<file path="src/rtl/thread_manager_pkg.sv">
// Shared types and sizing for the thread manager and its launch FIFO.
package thread_manager_pkg;

  localparam int unsigned NUM_OF_STP = 4;
  localparam int unsigned ADDR_WIDTH = 64;
  localparam int unsigned TID_WIDTH  = 8;

  typedef struct packed {
    logic [ADDR_WIDTH-1:0] pc;
    logic [TID_WIDTH-1:0]  tid;
  } tm_req_t;

  typedef enum logic [1:0] {
    TM_IDLE,
    TM_DISPATCH,
    TM_RUN,
    TM_REPORT
  } tm_slot_state_e;

endpackage

</file>
<file path="src/rtl/thread_manager_fifo.sv">
// Synchronous launch FIFO: power-of-two depth, push/pop/full/empty/count.
module tm_fifo #(
  parameter int unsigned DEPTH = 8,
  parameter int unsigned WIDTH = 8
) (
  input  logic                       clk,
  input  logic                       reset,
  input  logic                       i_push,
  input  logic [WIDTH-1:0]           i_data,
  input  logic                       i_pop,
  output logic [WIDTH-1:0]           o_data,
  output logic                       o_full,
  output logic                       o_empty,
  output logic [$clog2(DEPTH+1)-1:0] o_count
);

  localparam int unsigned PTR_W = $clog2(DEPTH);
  localparam int unsigned CNT_W = $clog2(DEPTH + 1);

  logic [WIDTH-1:0] r_mem [DEPTH];
  logic [PTR_W-1:0] r_wr_ptr;
  logic [PTR_W-1:0] r_rd_ptr;
  logic [CNT_W-1:0] r_count;
  logic             w_do_push;
  logic             w_do_pop;

  assign o_full    = (r_count == CNT_W'(DEPTH));
  assign o_empty   = (r_count == '0);
  assign o_count   = r_count;
  assign o_data    = r_mem[r_rd_ptr];
  assign w_do_push = i_push && !o_full;
  assign w_do_pop  = i_pop && !o_empty;

  // Pointers wrap naturally because DEPTH is a power of two.
  always_ff @(posedge clk or posedge reset) begin
    if (reset) begin
      r_wr_ptr <= '0;
      r_rd_ptr <= '0;
      r_count  <= '0;
    end else begin
      if (w_do_push) r_wr_ptr <= r_wr_ptr + PTR_W'(1);
      if (w_do_pop)  r_rd_ptr <= r_rd_ptr + PTR_W'(1);
      case ({w_do_push, w_do_pop})
        2'b10:   r_count <= r_count + CNT_W'(1);
        2'b01:   r_count <= r_count - CNT_W'(1);
        default: r_count <= r_count;
      endcase
    end
  end

  always_ff @(posedge clk) begin
    if (w_do_push) r_mem[r_wr_ptr] <= i_data;
  end

endmodule

</file>
<file path="src/rtl/thread_manager.sv">
// Queues host thread launches, dispatches them to idle stp pipelines and reports completions.
module thread_manager
  import thread_manager_pkg::*;
#(
  parameter int unsigned QUEUE_DEPTH = 8
) (
  input  logic                                  clk,
  input  logic                                  reset,
  input  logic                                  tm_enable,
  input  logic                                  host_req_vld,
  input  logic [ADDR_WIDTH-1:0]                 host_req_pc,
  input  logic [TID_WIDTH-1:0]                  host_req_tid,
  output logic                                  host_req_ready,
  output logic [NUM_OF_STP-1:0]                 tm_req_vld,
  output tm_req_t [NUM_OF_STP-1:0]              tm_req,
  input  logic [NUM_OF_STP-1:0]                 tm_req_grant,
  input  logic [NUM_OF_STP-1:0]                 tm_rsp_vld,
  output logic [NUM_OF_STP-1:0]                 tm_rsp_ack,
  output logic                                  done_vld,
  output logic [TID_WIDTH-1:0]                  done_tid,
  output logic [$clog2(NUM_OF_STP+1)-1:0]       active_threads,
  output logic [$clog2(QUEUE_DEPTH+1)-1:0]      queue_count,
  output logic                                  err_unexpected_rsp
);

  localparam int unsigned IDX_W = (NUM_OF_STP > 1) ? $clog2(NUM_OF_STP) : 1;
  localparam int unsigned ACT_W = $clog2(NUM_OF_STP + 1);

  tm_slot_state_e          r_state     [NUM_OF_STP];
  tm_slot_state_e          w_state_nxt [NUM_OF_STP];
  tm_req_t [NUM_OF_STP-1:0] r_req;
  tm_req_t                 w_host_req;
  tm_req_t                 w_fifo_head;
  logic                    w_fifo_full;
  logic                    w_fifo_empty;
  logic                    w_push;
  logic                    w_pop;
  logic                    w_disp_any;
  logic [IDX_W-1:0]        w_disp_idx;
  logic                    w_cmp_any;
  logic [IDX_W-1:0]        w_cmp_idx;
  logic [NUM_OF_STP-1:0]   w_unexp;
  logic [ACT_W-1:0]        w_active_nxt;
  logic                    r_done_vld;
  logic [TID_WIDTH-1:0]    r_done_tid;
  logic [ACT_W-1:0]        r_active;
  logic                    r_err;

  assign w_host_req     = {host_req_pc, host_req_tid};
  assign w_push         = host_req_vld && !w_fifo_full;
  assign w_pop          = tm_enable && !w_fifo_empty && w_disp_any;
  assign host_req_ready = !w_fifo_full;

  tm_fifo #(
    .DEPTH (QUEUE_DEPTH),
    .WIDTH ($bits(tm_req_t))
  ) u_fifo (
    .clk     (clk),
    .reset   (reset),
    .i_push  (w_push),
    .i_data  (w_host_req),
    .i_pop   (w_pop),
    .o_data  (w_fifo_head),
    .o_full  (w_fifo_full),
    .o_empty (w_fifo_empty),
    .o_count (queue_count)
  );

  // Fixed-priority pickers: lowest-index IDLE slot and lowest-index finished RUN slot.
  always_comb begin
    w_disp_any = 1'b0;
    w_disp_idx = '0;
    w_cmp_any  = 1'b0;
    w_cmp_idx  = '0;
    for (int i = 0; i < NUM_OF_STP; i++) begin
      if (!w_disp_any && r_state[i] == TM_IDLE) begin
        w_disp_any = 1'b1;
        w_disp_idx = IDX_W'(i);
      end
      if (!w_cmp_any && r_state[i] == TM_RUN && tm_rsp_vld[i]) begin
        w_cmp_any = 1'b1;
        w_cmp_idx = IDX_W'(i);
      end
    end
  end

  always_comb begin
    tm_rsp_ack   = '0;
    w_unexp      = '0;
    w_active_nxt = '0;
    for (int i = 0; i < NUM_OF_STP; i++) begin
      w_state_nxt[i] = r_state[i];
      case (r_state[i])
        TM_IDLE:     if (w_pop && w_disp_idx == IDX_W'(i)) w_state_nxt[i] = TM_DISPATCH;
        TM_DISPATCH: if (tm_req_grant[i]) w_state_nxt[i] = TM_RUN;
        TM_RUN: begin
          if (w_cmp_any && w_cmp_idx == IDX_W'(i)) begin
            w_state_nxt[i] = TM_REPORT;
            tm_rsp_ack[i]  = 1'b1;
          end
        end
        TM_REPORT:   w_state_nxt[i] = TM_IDLE;
        default:     w_state_nxt[i] = TM_IDLE;
      endcase
      if (tm_rsp_vld[i] && r_state[i] != TM_RUN) w_unexp[i] = 1'b1;
      if (w_state_nxt[i] != TM_IDLE) w_active_nxt = w_active_nxt + ACT_W'(1);
    end
  end

  always_ff @(posedge clk or posedge reset) begin
    if (reset) begin
      for (int i = 0; i < NUM_OF_STP; i++) r_state[i] <= TM_IDLE;
      r_done_vld <= 1'b0;
      r_done_tid <= '0;
      r_active   <= '0;
      r_err      <= 1'b0;
    end else begin
      for (int i = 0; i < NUM_OF_STP; i++) r_state[i] <= w_state_nxt[i];
      r_done_vld <= w_cmp_any;
      if (w_cmp_any) r_done_tid <= r_req[w_cmp_idx].tid;
      r_active   <= w_active_nxt;
      r_err      <= r_err | (|w_unexp);
    end
  end

  // Slot payload is captured at pop and held steady through DISPATCH/RUN.
  always_ff @(posedge clk or posedge reset) begin
    if (reset) begin
      r_req <= '0;
    end else if (w_pop) begin
      r_req[w_disp_idx] <= w_fifo_head;
    end
  end

  always_comb begin
    tm_req_vld = '0;
    for (int i = 0; i < NUM_OF_STP; i++) tm_req_vld[i] = (r_state[i] == TM_DISPATCH);
  end

  assign tm_req             = r_req;
  assign done_vld           = r_done_vld;
  assign done_tid           = r_done_tid;
  assign active_threads     = r_active;
  assign err_unexpected_rsp = r_err;

endmodule
</file>
<file path="config.mk">
export PLATFORM = ihp-sg13g2
export DESIGN_NAME = thread_manager
export DESIGN_NICKNAME = d
export VERILOG_FILES = /design/src/rtl/thread_manager_pkg.sv /design/src/rtl/thread_manager_fifo.sv /design/src/rtl/thread_manager.sv
export SDC_FILE = /design/constraint.sdc
export NUM_CORES = 1
export LEC_CHECK = 0
export ABC_CLOCK_PERIOD_IN_PS = 11000
export CAP_MARGIN = 20
export CORE_MARGIN = 20
export CORE_UTILIZATION = 35
export DETAILED_ROUTE_END_ITERATION = 8
export DONT_BUFFER_PORTS = 1
export SLEW_MARGIN = 20
export SYNTH_ARGS = -nofsm -noshare
export SYNTH_HDL_FRONTEND = slang
export SYNTH_SLANG_ARGS = --single-unit
</file>
<file path="constraint.sdc">
create_clock -name clk -period 11 [get_ports clk]
set_input_delay 2.2 -clock clk [delete_from_list [all_inputs] [get_ports clk]]
set_output_delay 2.2 -clock clk [all_outputs]
set_load 0.01 [all_outputs]
</file>
======== Yosys cells after proc, flatten, opt, wreduce, memory -nomap -nowiden ========
Memories as Yosys holds them, arrays and structs flattened.
Index checks and enable logic that the tools add are counted.
cells by class
  multiplexer cells ....................... 54
  magnitude comparators ................... 3
  $add $sub $neg .......................... 7
  reduce and logical (&&, ||, !) cells .... 49
  bitwise logic cells ..................... 1
  equality and inequality tests ........... 25
operators by type and width
  kind                 number
  $bwmux 288           1
  $bmux 72 s2          1
  $demux 72 s2         1
  $mux 72              1
  $mux 2               16
  $pmux 2 s4           4
  $logic_and 1x1->1    28
  $eq 2x2->1 const B   13
  $mux 1               25
  $add 3x1->3 const B  5
  $eq 2x1->1 const B   7
  $logic_not 2->1      6
  $reduce_bool 2->1    5
  $mux 3               3
  $logic_not 1->1      8
  $mux 8               1
  $ne 2x2->1 const B   4
  $pmux 4 s2           1
  $lt 2x3->1 const B   2
  $add 4x1->4 const B  1
  $eq 4x4->1 const B   1
  $logic_not 4->1      1
  $reduce_or 4->1      1
  $sub 4x1->4 const B  1
  2 further kinds      2
word-level totals
  memories ................................ 1
  memory bits (writable) .................. 576
  flip-flop bits (word level) ............. 319
  word-level logic and storage cells ...... 159
  input port bits ......................... 84
memories
  name          depth  bits a word  read ports  clocked after memory_dff  write ports  RTL line                   source
  u_fifo.r_mem  8      72           1           0                         1            thread_manager_fifo.sv:20  logic [WIDTH-1:0] r_mem [DEPTH];

======== Logic depth before layout (Yosys ltp) ========
Gate-level depths: netlist of the first run.
  depth after elaboration ................. 27
  mapped depth ............................ 9

======== Modules after synthesis ========
From an unflattened synthesis of the first run, not the netlist that was laid out.
unflattened totals
  cells, all modules ...................... 2415
  area, all modules ....................... 72194.5 µm²
modules (own cells, without submodules)
  module          instances  cells each  area each (µm²)
  tm_fifo         1          1629        49685.5
  thread_manager  1          786         22509.0

======== Worst setup path after synthesis of the first run ========
Ideal clock, no wire load.
  kind .................................... input to output
  start point ............................. in tm_rsp_vld[1]
  end point ............................... out tm_rsp_ack[1]
  buffers on the path ..................... 2
  setup slack ............................. 6127 ps
  stages .................................. 5
  arrival time ............................ 2673 ps
  cell sequence ........................... nand3b_1 nand2b_1 buf_2 buf_2 inv_1
between the ends
  cells in the longest elaborated chain, start to end .. 14
  elaborated cells between the ends (all ways) .. 17
  classes of those cells .................. 1 x eq/ne; 8 x mux; 8 x reduce/logical
RTL lines
  what                             RTL line              source
  from (decl)                      thread_manager.sv:17  input logic [NUM_OF_STP-1:0] tm_rsp_vld,
  $logic_and 1x1->1 *              thread_manager.sv:80  if (!w_cmp_any && r_state[i] == TM_RUN && tm_rsp_vld[i]) begin
  $mux 1                           thread_manager.sv:80
  $logic_not 1->1                  thread_manager.sv:80
  $logic_and 1x1->1 (2 in series)  thread_manager.sv:80
  $mux 1                           thread_manager.sv:80
  $logic_not 1->1                  thread_manager.sv:80
  $logic_and 1x1->1 (2 in series)  thread_manager.sv:80
  $mux 2                           thread_manager.sv:80
  $eq 2x1->1                       thread_manager.sv:97  if (w_cmp_any && w_cmp_idx == IDX_W'(i)) begin
  $logic_and 1x1->1 *              thread_manager.sv:97
  $mux 1 *                         thread_manager.sv:97
  $mux 1 *                         thread_manager.sv:93  case (r_state[i])
  to (decl)                        thread_manager.sv:18  output logic [NUM_OF_STP-1:0] tm_rsp_ack,
Every way passes the cells marked *; elsewhere a longest branch is shown, timed or not.

======== Final worst setup path of the first run ========
  start point ............................. in tm_rsp_vld[0]
  end point ............................... out tm_rsp_ack[1]
between the ends
  cells in the longest elaborated chain, start to end .. 18
  elaborated cells between the ends (all ways) .. 21
  classes of those cells .................. 1 x eq/ne; 9 x mux; 11 x reduce/logical
RTL lines
  what                             RTL line
  $logic_and 1x1->1 *              thread_manager.sv:80
  $mux 1 *                         thread_manager.sv:80
  $logic_not 1->1                  thread_manager.sv:80
  $logic_and 1x1->1 (2 in series)  thread_manager.sv:80
  $mux 1                           thread_manager.sv:80
  $logic_not 1->1                  thread_manager.sv:80
  $logic_and 1x1->1 (2 in series)  thread_manager.sv:80
  $mux 1                           thread_manager.sv:80
  $logic_not 1->1                  thread_manager.sv:80
  $logic_and 1x1->1 (2 in series)  thread_manager.sv:80
  $mux 2                           thread_manager.sv:80
  $eq 2x1->1                       thread_manager.sv:97
  $logic_and 1x1->1 *              thread_manager.sv:97
  $mux 1 *                         thread_manager.sv:97
  $mux 1 *                         thread_manager.sv:93
Marks and branches as above.

==> metrics.md, run 1 <==
| Metric | Value |
|---|---|
| Post-cts sizing count | `0` |
| WP data arrival | `2.69 ns` |
| RePlAce Congestion | `0.536` |
| XOR/XNOR Fraction of Synth Area | `0.238%` |
| Reg clk slew, reported paths | `0.03 ns` |
| MaxCap Viol Count | `0` |
| Failing checks | `fanout limit` |
| Worst R2R End | `tm_req[93]$_DFFE_PP0P_` |
| Die H | `497 um` |
| Reg2Reg Launch Point | `u_fifo.r_rd_ptr[0]$_DFFE_PP0P_` |
| Total track usage | `7.22%` |
| Total power draw | `13.1 mW` |
| PwrDens | `164 mW/mm^2` |
| Hold endpoint | `u_fifo.r_rd_ptr[2]$_DFFE_PP0P_` |
| Worst Path Buf+Inv | `1` |
| WL Metal4 | `1080 um` |
| Crit path required time | `8.80 ns` |
| Die width | `497 um` |
| Final Skew | `0.0110 ns` |
| Antenna Cells | `0` |
| Longest Clk Path Bufs | `3` |
| Fin crit share | `44.5%` |
| CP Capture Type | `primary output` |
| Final hold slack | `0.274 ns` |
| Hold violation total from the final report | `0` |
| Hold path depth | `1` |
| Sink Count | `895` |
| Static Leak | `8500 nW` |
| CTS tree | `built` |
| Post-CTS Hold Buffers | `0` |
| Area Overhead vs Synth | `9.85%` |
| Global-route wire length before repair | `204,000 um` |
| Register area share after synthesis | `60.0%` |
| RSZ-0062 raised after global routing | `false` |
| Sum of negative setup slack | `0 ns` |
| Via count of the first global-routing pass | `24,552` |
| Post-synthesis sequential element count | `895` |
| Post-synthesis mux area share | `21.8%` |
| Mapped Area | `0.0730 mm^2` |
| WL Metal2 | `72,700 um` |
| Final Max Slew Viols | `0` |
| Min cycle time layout | `4.89 ns` |
| Final wirelength | `141,000 um` |
| Total number of vias | `22,684` |
| Initial Util | `35.3%` |
| Yosys warns | `1` |
| Setup Buffers After CTS | `0` |
| Share of layout cells above drive strength 1 | `3.86%` |
| DRC Markers | `0` |
| Starting DRC count in detailed routing | `992` |
| Clk root buf | `buf_16` |
| Max-fanout violation count | `1` |
| CORE AREA | `0.207 mm^2` |
| Hold Path Origin | `u_fifo.r_rd_ptr[2]$_DFFE_PP0P_` |
| DIE AREA | `0.247 mm^2` |
| Dpl ws | `6.06 ns` |
| Critical-path cell list | `nand3b_1, nand2b_1, inv_1` |
| Most used DFF post-synth | `dfrbpq_1` |
| Relative slew slack | `55.6%` |
| Simple-Gate Fraction of Synth Area | `5.52%` |
| Mean Syn Cell Area | `25.7 um^2` |
| Buffers added on ports | `0` |
| Number of CTS-inserted buffers | `129` |
| Worst Path Max Fanout | `6` |
| Fin nets | `3,661` |
| Setup violations, final | `0` |
| Vias per inst | `6.34` |
| Crit-path slowest cell | `nand3b_1` |
| Number of iterations in the first detailed-routing pass | `5` |
| Clock Latency Late Sink | `0.36 ns` |
| Worst VDD drop | `3330 uV` |
| H-tree depth | `4` |
| Tap Cells | `0` |
| Crit path largest cell delay | `0.20 ns` |
| Placed cell area | `0.0744 mm^2` |
| WL/cell | `39.3 um` |
| Grt ovf | `0` |
| Final Instance Area | `0.0802 mm^2` |
| Metal3 WL post-DR | `66,900 um` |
| Min-Delay Path Class | `register to register` |
| Dpl hpwl | `109,000 um` |
| Largest net degree at the start of global routing | `17` |
| WS Path Type | `input port to primary output` |
| Worst-margin pin slew | `1.11 ns` |
| Cells after Synth | `2,846` |
| Final ANT Viol Nets | `0` |
| Startpoint types | `input port` |
| R2R depth | `10` |
| Setup slack, reg-to-reg | `7.60 ns` |
| Initial antenna violation count | `1` |
| Post-synthesis compound-gate area fraction | `5.23%` |
| Rows | `120` |
| Yosys cell types | `37` |
| Max Clk Rate | `204 MHz` |
| CP top delay family | `simple AND/OR/NAND/NOR gates` |
| Main combinational cell family by area after synthesis | `multiplexers` |
| I/O pin cnt | `398` |
| Status | `finished with violations` |
| PnR worst setup slack | `6.11 ns` |
report_power, final:
group / internal (mW) / total [mW] / switching (mW)
logic: 1.69 / 3.17 / 1.48
registers: 6.55 / 7.30 / 0.750
clock network: 1.70 / 2.65 / 0.942
worst register-to-register path: stages (launching register included):
cell	delay (ns)
dfrbpq_1	0.43
buf_1	0.28
buf_1	0.36
buf_1	0.38
buf_1	0.36
buf_1	0.41
buf_1	0.34
mux4_1	0.31
nor2b_1	0.08
a21oi_1	0.20
o21ai_1	0.11
synthesized netlist by cell type (all sizes together), types with 4 or more instances:
cell type / n / share of area [%]
xnor2: 11 / 0.22
nor2: 112 / 1.1
mux2: 577 / 14
or2: 13 / 0.16
nor3: 15 / 0.20
nand2b: 12 / 0.16
o21ai: 230 / 2.9
nor4: 13 / 0.21
a221oi: 10 / 0.20
inv: 22 / 0.17
a21o: 12 / 0.21
nand3: 14 / 0.17
a21oi: 152 / 1.9
a22oi: 5 / 0.074
nand3b: 4 / 0.070
nand4: 4 / 0.060
buf: 284 / 7.0
dfrbpq: 895 / 60
nor2b: 78 / 0.97
nand2: 231 / 2.3
mux4: 144 / 7.5
per-layer routing:
| layer | track usage (%) | share of wire, % |
|---|---|---|
| Metal5 | 0 | 0 |
| Metal4 | 0.00167 | 0.77 |
| Metal3 | 12.6 | 48 |
| Metal2 | 16.6 | 52 |
cell families (layout without fill, tap and decap cells):
family	Yosys count	in the layout
AOI/OAI and AO/OA	409	409
DFF	895	895
and+or+nand+nor	502	502
muxes	721	721
other	1	576
xor gates and xnor gates	12	12
buffers and inverters	306	461
cell type report:
| class | instances | area [um^2] |
|---|---|---|
| inverter | 22 | 122 |
| timing repair buffer | 309 | 2240 |
| tie | 576 | 4180 |
| multi-input combinational | 1644 | 24000 |
| clock inverter | 1 | 5.44 |
| fill | 12094 | 127000 |
| sequential | 895 | 43800 |
| clock buffer | 129 | 5850 |
through the flow:
step / utilization [%] / cells
2_1_floorplan: - / 3421
3_3_place_gp: 35.9 / 3446
3_5_place_dp: 35.9 / 3446
4_1_cts: 38.7 / 3576
5_1_grt: 38.7 / 3576
6_report: 38.7 / 3576
cells in the final DEF, fill, tap and decap left out, drive strengths merged, types with 15 or more instances in the layout:
master / n
a21oi: 152
buf: 438
dfrbpq: 895
inv: 23
mux2: 577
mux4: 144
nand2: 231
nor2: 112
nor2b: 78
nor3: 15
o21ai: 230
tiehi: 576
worst max path at each step:
| stage | cells after the start | startpoint | slack, ns | end |
|---|---|---|---|---|
| floorplan | 1 | reset | 3.22 | active_threads[0]$_DFF_PP0_ |
| global placement | 3 | tm_rsp_vld[0] | 6.07 | tm_rsp_ack[1] |
| detailed placement | 9 | host_req_vld | 6.06 | u_fifo.r_mem[4][70]$_DFFE_PP_ |
| CTS | 3 | tm_rsp_vld[0] | 6.08 | tm_rsp_ack[1] |
| global route | 3 | tm_rsp_vld[0] | 6.00 | tm_rsp_ack[1] |
| finish | 3 | tm_rsp_vld[0] | 6.11 | tm_rsp_ack[1] |
registers in the layout, summed over array words and instances (netlist names):
signal	flops
active_threads	3
done_tid	8
done_vld	1
err_unexpected_rsp	1
r_state	8
tm_req	288
u_fifo.o_count	4
u_fifo.r_mem	576
u_fifo.r_rd_ptr	3
u_fifo.r_wr_ptr	3
(Power assumes the default switching activity.)
==> inputs of run 2 (changes only) <==
--- a/config.mk
+++ b/config.mk
@@ -5,7 +5,7 @@
 export SDC_FILE = /design/constraint.sdc
 export NUM_CORES = 1
 export LEC_CHECK = 0
-export ABC_CLOCK_PERIOD_IN_PS = 11000
+export ABC_CLOCK_PERIOD_IN_PS = 4250
 export CAP_MARGIN = 20
 export CORE_MARGIN = 20
 export CORE_UTILIZATION = 35
==> constraint.sdc (replaced) <==
create_clock -name clk -period 4.25 [get_ports clk]
set_input_delay 0.85 -clock clk [delete_from_list [all_inputs] [get_ports clk]]
set_output_delay 0.85 -clock clk [all_outputs]
set_load 0.01 [all_outputs]
==> run 2 against run 1 <==
  * The run still ends with fanout limit unresolved
  * Clock-buffer cell count unchanged
  * First-iteration DRC count decreased by 6.1%
  * Critical path depth rose by 6
  * Largest cell class unchanged
  * Critical path type is now register to register
  * Total power grew to 2.6 times the previous value
  * Global-route usage up 0.053 points
  * Combinational power rose to 2.6 times the previous value
  * Critical endpoint is now tm_req[194]$_DFFE_PP0P_
  * Non-clock buffer count is 34 higher
==> metrics.md, run 2 (synthesized netlist as in run 1, its figures left out) <==
| Metric | Value |
|---|---|
| Final wirelength | `142,000 um (+0.69%)` |
| Final hold slack | `0.280 ns (+0.00632 ns)` |
| Relative slew slack | `49.8% (-5.8 points)` |
| Post-layout util | `38.9% (+0.18 points)` |
| Largest net degree at the start of global routing | `17 (unchanged)` |
| RSZ-0062 raised after global routing | `false` |
| Busiest grt layer | `Metal2` |
| GR Metal4 Demand/Resource | `0.0450% (+0.043 points)` |
| Commonest non-fill, non-tap cell in the layout | `dfrbpq_1` |
| H-tree depth | `4 (unchanged)` |
| Area Overhead vs Synth | `10.3%` |
| Setup violations, final | `0 (unchanged)` |
| Rows | `120 (unchanged)` |
| Startpoint types | `register` |
| RePlAce Congestion | `0.536 (about the same)` |
| Vias per inst | `6.28 (-1.0%)` |
| Post-CTS Hold Buffers | `0 (unchanged)` |
| Global-route wire length before repair | `205,000 um (+0.25%)` |
| Reg clk slew, reported paths | `0.03 ns (about the same)` |
| Tap Cells | `0 (unchanged)` |
| Total track usage | `7.27% (+0.053 points)` |
| Metal3 Usage GRT | `12.5% (-0.075 points)` |
| PwrDens | `421 mW/mm^2 (+160%)` |
| Grt ovf | `0 (unchanged)` |
| # fillers | `12,105 (+0.091%)` |
| Sink Count | `895 (unchanged)` |
| Initial Util | `35.3% (unchanged)` |
| Total number of vias | `22,684 (unchanged)` |
| I/O pin cnt | `398 (unchanged)` |
| CP Capture Type | `register` |
| Dpl ws | `1.29 ns (-4.77 ns)` |
| Min-Delay Path Class | `register to register` |
| Max Clk Rate | `384 MHz` |
| Crit path required time | `4.47 ns (-4.33 ns)` |
| WL/cell | `39.2 um (-0.34%)` |
| Clock Latency Late Sink | `0.37 ns (about the same)` |
| Dpl hpwl | `110,000 um (+0.76%)` |
| Final ANT Viol Nets | `0 (unchanged)` |
| Worst Path Max Fanout | `10 (+4)` |
| Max reg flops | `576 (unchanged)` |
| Max-fanout violation count | `2 (+1)` |
| Number of iterations in the first detailed-routing pass | `5 (unchanged)` |
| CTS tree | `built` |
| GR Util Metal2 | `16.9% (+0.29 points)` |
| WP data arrival | `2.82 ns (+0.13 ns)` |
| Fin crit share | `61.2%` |
| Setup Buffers After CTS | `0 (unchanged)` |
| Buffers added on ports | `0 (unchanged)` |
| DIE AREA | `0.247 mm^2 (unchanged)` |
| Initial antenna violation count | `0 (-1)` |
| Sum of negative setup slack | `0 ns (unchanged)` |
| Worst VDD drop | `6960 uV (+110%)` |
| Worst-margin pin slew | `1.26 ns (+0.144 ns)` |
| Final Skew | `0.0187 ns (+0.00769 ns)` |
| DRC Markers | `0 (unchanged)` |
| MaxCap Viol Count | `0 (unchanged)` |
| Final Max Slew Viols | `0 (unchanged)` |
| Clk root buf | `buf_16` |
| Longest Clk Path Bufs | `3 (unchanged)` |
| Highest-count cells in the layout ignoring fill and taps | `895 x dfrbpq_1, 577 x mux2_1, 576 x tiehi, 316 x buf_1` |
| Share of layout cells above drive strength 1 | `4.60% (+0.74 points)` |
| Starting DRC count in detailed routing | `931 (-6.1%)` |
| Number of CTS-inserted buffers | `129 (unchanged)` |
| Die H | `497 um (unchanged)` |
| Hold violation total from the final report | `0 (unchanged)` |
| Failing checks | `fanout limit` |
| Die width | `497 um (unchanged)` |
| WS Path Type | `register to register` |
| Via count of the first global-routing pass | `24,361 (-0.78%)` |
| CORE AREA | `0.207 mm^2 (unchanged)` |
| Static Leak | `8470 nW (-0.30%)` |
| Post-cts sizing count | `0 (unchanged)` |
| Largest reg by FF count | `u_fifo.r_mem` |
| Total power draw | `34.0 mW (+160%)` |
| PnR worst setup slack | `1.65 ns (-4.46 ns)` |
| Fin nets | `3,695 (+0.93%)` |
| Status | `finished with violations` |
| Min cycle time layout | `2.60 ns` |
==> run 2: changes by cell type in the layout (fill, tap and decap cells not counted), sizes merged <==
cell,change
antennanp,+3
buf,+34
==> run 2: layout make-up <==
cell class	instances	area, um^2	area share [%]
flip-flops and latches	895	43800	54.4
multi-input cells	1644	24000	29.8
clock buffers	129	5850	7.26
tie cells	576	4180	5.19
repair buffers	343	2590	3.21
inverters	22	123	0.153
diodes	3	16.3	0.0203
clock inverters	1	5.44	0.00675
==> run 2: where the power goes <==
| part | internal, mW | total (mW) | switching, mW |
|---|---|---|---|
| Sequential | 17.0 | 18.9 | 1.94 |
| Clock | 4.40 | 6.84 | 2.43 |
| Combinational | 4.40 | 8.22 | 3.82 |
| Total | 25.8 | 34.0 | 8.19 |
==> run 2: metal layers <==
metal   wire, um  vias to the layer above
Metal1         -                    11881
Metal2     73500                    10572
Metal3     66800                      229
Metal4      1330                        2
Metal5         5                        -
==> run 2: per-stage QoR <==
step / instances / cell area [um^2]
2_1_floorplan: 3421 / 77200
3_3_place_gp: 3480 / 74700
3_5_place_dp: 3480 / 74700
4_1_cts: 3610 / 80600
5_1_grt: 3610 / 80600
6_report: 3613 / 80600
==> run 2: worst paths after layout <==
path / start / to / slack (ns) / cells past startpoint
setup / recovery: r_state[4]$_DFF_PP0_ / tm_req[194]$_DFFE_PP0P_ / 1.65 / 9
hold / removal: u_fifo.r_wr_ptr[0]$_DFFE_PP0P_ / u_fifo.r_wr_ptr[0]$_DFFE_PP0P_ / 0.28 / 1
setup reg to reg: r_state[4]$_DFF_PP0_ / tm_req[194]$_DFFE_PP0P_ / 1.65 / 9
hold reg to reg: u_fifo.r_wr_ptr[0]$_DFFE_PP0P_ / u_fifo.r_wr_ptr[0]$_DFFE_PP0P_ / 0.28 / 1
max in group asynchronous: reset / tm_req[131]$_DFFE_PP0P_ / 2.35 / 5
min in group asynchronous: reset / tm_req[88]$_DFFE_PP0P_ / 1.03 / 2
==> run 2: worst max-delay path, cell delays in order, from the launching register on <==
cell      delay (ns)
dfrbpq_1        0.19
buf_1           0.17
or2_1           0.18
nand3_1         0.13
nor2_1          0.95
buf_4           0.39
buf_2           0.14
buf_1           0.14
nor2_1          0.05
a21oi_1         0.09
